<file path="src/rtl/seq_recog_pkg.sv">
// Shared constants and helpers for the serial pattern recognizer.
// Mode encodings for overlap_en and the fill-counter width helper.
package seq_recog_pkg;

    localparam logic MODE_NONOVERLAP = 1'b0;
    localparam logic MODE_OVERLAP    = 1'b1;

    function automatic int fill_width(input int pat_len);
        return $clog2(pat_len + 1);
    endfunction

endpackage

</file>
<file path="src/rtl/pulse_stretcher.sv">
// Stretches a single-cycle trigger into a HOLD-cycle registered level.
// A trigger while active reloads the hold count rather than extending it.
module pulse_stretcher #(
    parameter int HOLD = 8
) (
    input  logic clk,
    input  logic rst_n,
    input  logic trig,
    output logic out
);

    localparam int HW = $clog2(HOLD + 1);
    localparam logic [HW-1:0] HOLD_V = HW'(HOLD);

    logic [HW-1:0] r_hold;
    logic [HW-1:0] w_hold_next;
    logic          r_out;

    always_comb begin
        w_hold_next = r_hold;
        if (trig) begin
            w_hold_next = HOLD_V;
        end else if (r_hold != '0) begin
            w_hold_next = r_hold - 1'b1;
        end
    end

    always_ff @(posedge clk or negedge rst_n) begin
        if (!rst_n) begin
            r_hold <= '0;
            r_out  <= 1'b0;
        end else begin
            r_hold <= w_hold_next;
            r_out  <= (w_hold_next != '0);
        end
    end

    assign out = r_out;

endmodule

</file>
<file path="src/rtl/seq_pattern_recognizer.sv">
// Serial PAT_LEN-bit pattern detector with match pulse, stretched LED
// drive and saturating match counter.
module seq_pattern_recognizer
    import seq_recog_pkg::*;
#(
    parameter int                 PAT_LEN = 4,
    parameter logic [PAT_LEN-1:0] PATTERN = 4'b0011,
    parameter int                 HOLD    = 8,
    parameter int                 CNT_W   = 8
) (
    input  logic             clk,
    input  logic             rst_n,
    input  logic             bit_valid,
    input  logic             bit_in,
    input  logic             overlap_en,
    input  logic             clear_count,
    output logic             match,
    output logic             led,
    output logic [CNT_W-1:0] match_count
);

    localparam int FW = fill_width(PAT_LEN);
    localparam logic [FW-1:0]    FULL    = FW'(PAT_LEN);
    localparam logic [CNT_W-1:0] CNT_MAX = '1;

    logic [PAT_LEN-1:0] r_window;
    logic [FW-1:0]      r_fill;
    logic               r_match;
    logic [CNT_W-1:0]   r_count;

    logic [PAT_LEN-1:0] w_window_next;
    logic [FW-1:0]      w_fill_next;
    logic               w_hit;

    assign w_window_next = {r_window[PAT_LEN-2:0], bit_in};
    assign w_fill_next   = (r_fill == FULL) ? FULL : r_fill + 1'b1;
    assign w_hit = bit_valid && (w_fill_next == FULL)
                 && (w_window_next == PATTERN);

    always_ff @(posedge clk or negedge rst_n) begin
        if (!rst_n) begin
            r_window <= '0;
            r_fill   <= '0;
            r_match  <= 1'b0;
        end else begin
            r_match <= w_hit;
            if (bit_valid) begin
                r_window <= w_window_next;
                // A non-overlapping hit consumes the whole window.
                if (w_hit && overlap_en == MODE_NONOVERLAP) begin
                    r_fill <= '0;
                end else begin
                    r_fill <= w_fill_next;
                end
            end
        end
    end

    always_ff @(posedge clk or negedge rst_n) begin
        if (!rst_n) begin
            r_count <= '0;
        end else if (clear_count) begin
            r_count <= w_hit ? CNT_W'(1) : '0;
        end else if (w_hit && r_count != CNT_MAX) begin
            r_count <= r_count + 1'b1;
        end
    end

    pulse_stretcher #(
        .HOLD (HOLD)
    ) u_led (
        .clk   (clk),
        .rst_n (rst_n),
        .trig  (w_hit),
        .out   (led)
    );

    assign match       = r_match;
    assign match_count = r_count;

endmodule
</file>
<file path="config.mk">
export PLATFORM = asap7
export DESIGN_NAME = seq_pattern_recognizer
export DESIGN_NICKNAME = d
export VERILOG_FILES = /design/src/rtl/seq_recog_pkg.sv /design/src/rtl/pulse_stretcher.sv /design/src/rtl/seq_pattern_recognizer.sv
export SDC_FILE = /design/constraint.sdc
export NUM_CORES = 1
export LEC_CHECK = 0
export BUFFER_PORTS_ARGS = -buffer_cell BUFx2_ASAP7_75t_R
export CORE_MARGIN = 1
export CORE_UTILIZATION = 45
export CORNER = WC
export DETAILED_ROUTE_END_ITERATION = 12
export PLACE_DENSITY_LB_ADDON = 0.12
export SLEW_MARGIN = 20
export SYNTH_ARGS = -nofsm -noshare
export SYNTH_HDL_FRONTEND = slang
export SYNTH_SLANG_ARGS = --single-unit
</file>
<file path="constraint.sdc">
# times in ps, capacitances in fF
create_clock -name clk -period 450 [get_ports clk]
set_input_delay 22.5 -clock clk [delete_from_list [all_inputs] [get_ports clk]]
set_output_delay 22.5 -clock clk [all_outputs]
set_load 2 [all_outputs]
</file>
Word-level counts from Yosys, hierarchy flattened
Cells that the tools add are included.
{"block": "classes", "muxes": 7, "n_div": 0, "magnitude_cmp": 0, "n_reduce_logical": 7, "n_addsub": 3, "n_mul": 0, "bitwise": 1, "eq_ne": 4, "shift": 0}
{"operator": "8-bit 2-to-1 mux", "count": 2}
{"operator": "8-bit by 1-bit adder with 8-bit output (second input constant)", "count": 1}
{"operator": "4-bit 2-to-1 mux", "count": 2}
{"operator": "8-bit inequality test (second input constant)", "count": 1}
{"operator": "4-bit nonzero test", "count": 2}
{"operator": "3-bit == test (second input constant)", "count": 2}
{"operator": "3-bit 2-to-1 mux", "count": 2}
{"operator": "4-bit by 2-bit == test with 1-bit output (second input constant)", "count": 1}
{"operator": "1-bit logical AND", "count": 4}
{"operator": "4-bit by 1-bit subtractor with 4-bit output (second input constant)", "count": 1}
{"operator": "3-bit by 1-bit adder with 3-bit output (second input constant)", "count": 1}
{"operator": "2-bit nonzero test", "count": 1}
{"operator": "1-bit 2-to-1 mux", "count": 1}
{"operator": "1-bit NOT", "count": 1}
{"block": "totals", "ff_bits": 20, "inputBits": 6, "mem_bits_rw": 0, "mem_count": 0, "word_cells": 28, "mem_bits_ro": 0, "latch_bits": 0}

Longest topological paths before layout
{"block": "logic_depth", "ltp_word": 8, "depth_mapped": 6}

Cells and area by module
A second synthesis with hierarchy kept.
{"block": "hier_totals", "hier_cells": 104, "area_unflattened_um2": 14.974}
{"mod": "seq_pattern_recognizer", "seq_area_each_um2": 5.686, "area_each_um2": 11.664, "cells_each": 83, "instances": 1}
{"mod": "pulse_stretcher", "seq_area_each_um2": 1.895, "area_each_um2": 3.310, "cells_each": 21, "instances": 1}

Worst setup path before layout
OpenSTA, ideal clock, no wires.
{"block": "synth_path", "path_type": "register to register", "start": "register r_count[1] (netlist: match_count[1])", "end": "register r_count[0] (netlist: match_count[0])", "path_slack_ps": -9.3, "n_path_buf": 1, "arrival_time_ps": 423.6, "stages_incl_launch_ff": 7, "setup_ps": 35.7, "path_cell_list": "DFFASRHQNx1 > OR4x1 > OR5x1 > OA211x2 > BUFx6f > OR3x1 > NAND2x2"}
{"block": "synth_between", "elab_chain_len": 3}
{"item": "start: declaration", "line": "seq_pattern_recognizer.sv:29", "rtl": "logic [CNT_W-1:0] r_count;"}
{"item": "start signal: assignment", "line": "seq_pattern_recognizer.sv:63", "rtl": "r_count <= w_hit ? CNT_W'(1) : '0;"}
{"item": "start signal: assignment", "line": "seq_pattern_recognizer.sv:65", "rtl": "r_count <= r_count + 1'b1;"}
{"item": "8-bit inequality test", "line": "seq_pattern_recognizer.sv:64", "rtl": "end else if (w_hit && r_count != CNT_MAX) begin"}
{"item": "1-bit logical AND", "line": "seq_pattern_recognizer.sv:64"}
{"item": "2-bit nonzero test (no source line)"}
No other way between the ends.
A chain may end at the register's enable or synchronous reset.

Worst setup path in the final report
{"block": "layout_path", "start": "register r_count[0] (netlist: match_count[0])", "end": "register r_count[0] (netlist: match_count[0])"}
{"block": "layout_between", "elab_chain_len": 3}
{"item": "8-bit by 1-bit adder with 8-bit output / 8-bit inequality test (equally long branches)", "line": "seq_pattern_recognizer.sv:65, seq_pattern_recognizer.sv:64"}
{"item": "8-bit 2-to-1 mux / 1-bit logical AND (equally long branches)", "line": "seq_pattern_recognizer.sv:64"}
{"item": "8-bit 2-to-1 mux / 2-bit nonzero test (equally long branches)"}
Several ways; a longest one is shown, not always the timed one. The select of a mux whose other input is x is not followed.

==> metrics.txt <==
run status=completed; RSZ-0062 raised after global routing=false; nets@finish=roughly 160; Worst-Margin Slew=about 130 ps; Avg Inst Size Synth=between 0.1 and 0.15 µm²; clock slew at reported path FFs=roughly 51 ps; Worst Hold Launch=overlap_en; Via Count=a little over 1000; Final Cycle Share=94.6%; Post-DP HPWL=187 µm; total track usage=around 5.5%; Filler Cell Count=173; core area=between 30 and 40 µm²; CP max FO=10; Gate Count Post-Synth=between 100 and 150; worst rel slew slack=between 50% and 60%; clock skew=6.88 ps; worst skew pair latency=68 ps; WS Path Type=reg2reg; Internal=roughly 57 µW; Reg2Reg Launch Point=match_count[0]; CP endpoint kind=flip-flop; PortBufs=15; Placer Congestion=roughly 0.48; Hold EP=r_fill[2]; Die X=7.71 µm; CP required=a little under 500 ps; Max Root-Sink Buffers=2; CP Launch Type=flip-flop; Pins Over Slew Limit=0; Routed WL=between 200 and 250 µm; hold_buf cts=6; WP data arrival=approximately 470 ps; # Max-Cap Violations=0; largest net degree at the start of global routing=21; commonest non-fill, non-tap cells in the layout=BUFx2, INVx1, DFFASRHQNx1, TIEHIx1, AND3x1; Die ar.=59.4 µm²; sw frac=32.4%; Finish-stage setup viols=0; Synth Cell Area=14.7 µm²; total CTS buffers=3; Hold Vio Cnt, Final=0; Via density=around 5.5; Initial Util=between 40 and 50%; CTS tree=built; per-cell routed wire length=about 1.3 µm; P_sw=~27 µW; hold path depth=3; count of cell types in the netlist=21; worst hold slack=5.71 ps; Reg2Reg Depth=5; CTS Sinks=20; min-delay worst type=in2reg; Synth Register Bits=20; CTS H-Tree Depth=1; diodes inserted=0; pwr dens=4460 nW/µm²; r2r setup slk=~24 ps; final worst slack=between 20 and 25 ps; number of DRC markers in iteration 0=33; Clk pwr share=between 20% and 30%; Pleak=193 nW; Seq/Total Area, Yosys=about 52%; synth-to-layout area growth=28.2%; FP Rows=20; worst r2r dst=match_count[0]; IR drop worst, VDD=2860 µV; DP Worst Slack=between 20 and 30 ps; # Post-CTS Setup Buffers=0; # resized after CTS=0; DRC Markers=0; total negative slack=0 ps; commonest non-fill, non-tap cell in the layout=BUFx2; Gate power share=between 20% and 30%; synthesis warning total=1; share of cells above drive strength 1=32.0%; Ports=16; Sequential Power Share=a little under half; total grt overflow=0; clock root cell=BUFx2; fmax=2350 MHz; number of global-route vias before repair=~1000; die height=slightly below 8 µm; Tmin final=426 ps; post-route ant nets=0; drt first pass iters=2; first-pass GRT wire length=420 µm
## logic make-up after synthesis
family          synth area share, %
compound gates                 19.7
xor+xnor                       1.09
buf+inv                        7.26
flops                          51.7
other cells                   0.298
simple gates                   20.0
## stage by stage
step | power [mW] | instance area [µm²] | utilization (%) | instances
2_1_floorplan | 0.0570 | 15.5 | - | 121
3_3_place_gp | 0.0605 | 18.0 | 58.7 | 180
3_5_place_dp | 0.0610 | 18.0 | 58.7 | 180
4_1_cts | 0.0845 | 18.8 | 61.4 | 190
5_1_grt | 0.0874 | 18.8 | 61.4 | 190
6_report | 0.0840 | 18.8 | 61.4 | 190
## power by group through the flow
stage | clock network [mW] | registers [mW] | logic (mW)
2_1_floorplan | 0 | 0.0382 | 0.0188
3_3_place_gp | 0 | 0.0387 | 0.0218
3_5_place_dp | 0 | 0.0389 | 0.0221
4_1_cts | 0.0236 | 0.0381 | 0.0228
5_1_grt | 0.0249 | 0.0383 | 0.0241
6_report | 0.0231 | 0.0381 | 0.0228
## registers in the layout (all words and copies together), names as in the netlist
name	count
match_count	8
u_led.r_hold	4
r_fill	3
r_window	3
match	1
u_led.out	1
## critical path, stage by stage (launching register included)
cell,delay (ps)
DFFASRHQNx1,102
OR4x1,68
OR5x1,69
OA211x2,86
OR3x1,63
NAND2x2,18
## cell type report
class                   instances  area [µm²]  area share, %
flip-flops and latches         20        7.58           40.3
well taps                      40        1.17           6.20
tie cells                      20       0.875           4.65
multi-input cells              59        5.98           31.8
repair buffers                 26        1.90           10.1
clock buffers                   4       0.394           2.09
inverters                      21       0.919           4.88
## worst max path at each step
| stage | startpoint | end | slack [ps] | cells past startpoint |
|---|---|---|---|---|
| 2_1_floorplan | match_count[1] | match_count[0] | -0.8 | 6 |
| 3_3_place_gp | match_count[0] | match_count[0] | 37 | 5 |
| 3_5_place_dp | match_count[0] | match_count[0] | 29 | 5 |
| 4_1_cts | match_count[0] | match_count[0] | 27 | 5 |
| 5_1_grt | match_count[0] | match_count[0] | 17 | 5 |
| 6_report | match_count[0] | match_count[0] | 24 | 5 |
## routing by layer
| layer | wire, µm | vias up | track usage, % |
|---|---|---|---|
| M7 | 0 | - | 0 |
| M6 | 0 | 0 | 0 |
| M1 | - | 417 | - |
| M3 | 120 | 62 | 11.1 |
| M2 | 89 | 550 | 11.7 |
| M4 | 26 | 7 | 1.96 |
| M5 | 5 | 0 | 2.00 |
## Yosys cell counts
cell type    instances  area share, %
NAND2x2              1           0.99
AND2x2               5            3.0
AND4x1               1           0.70
AOI211x1             1            1.2
XNOR2x2              1            1.1
TIEHIx1              1           0.30
OR5x1                2            1.6
AND5x1               2            1.6
NOR2x1               4            2.4
OA21x2               8            5.6
INVx1               21            6.3
AND3x1               9            5.4
OR3x1                1           0.60
OAI21x1              2            1.6
AO21x1               7            4.2
NAND2x1              4            2.4
OR4x1                2            1.4
AOI21x1              6            4.8
BUFx6f               1           0.99
DFFASRHQNx1         20             52
OA211x2              3            2.4
Note: power is estimated with default switching activity, not from simulation.
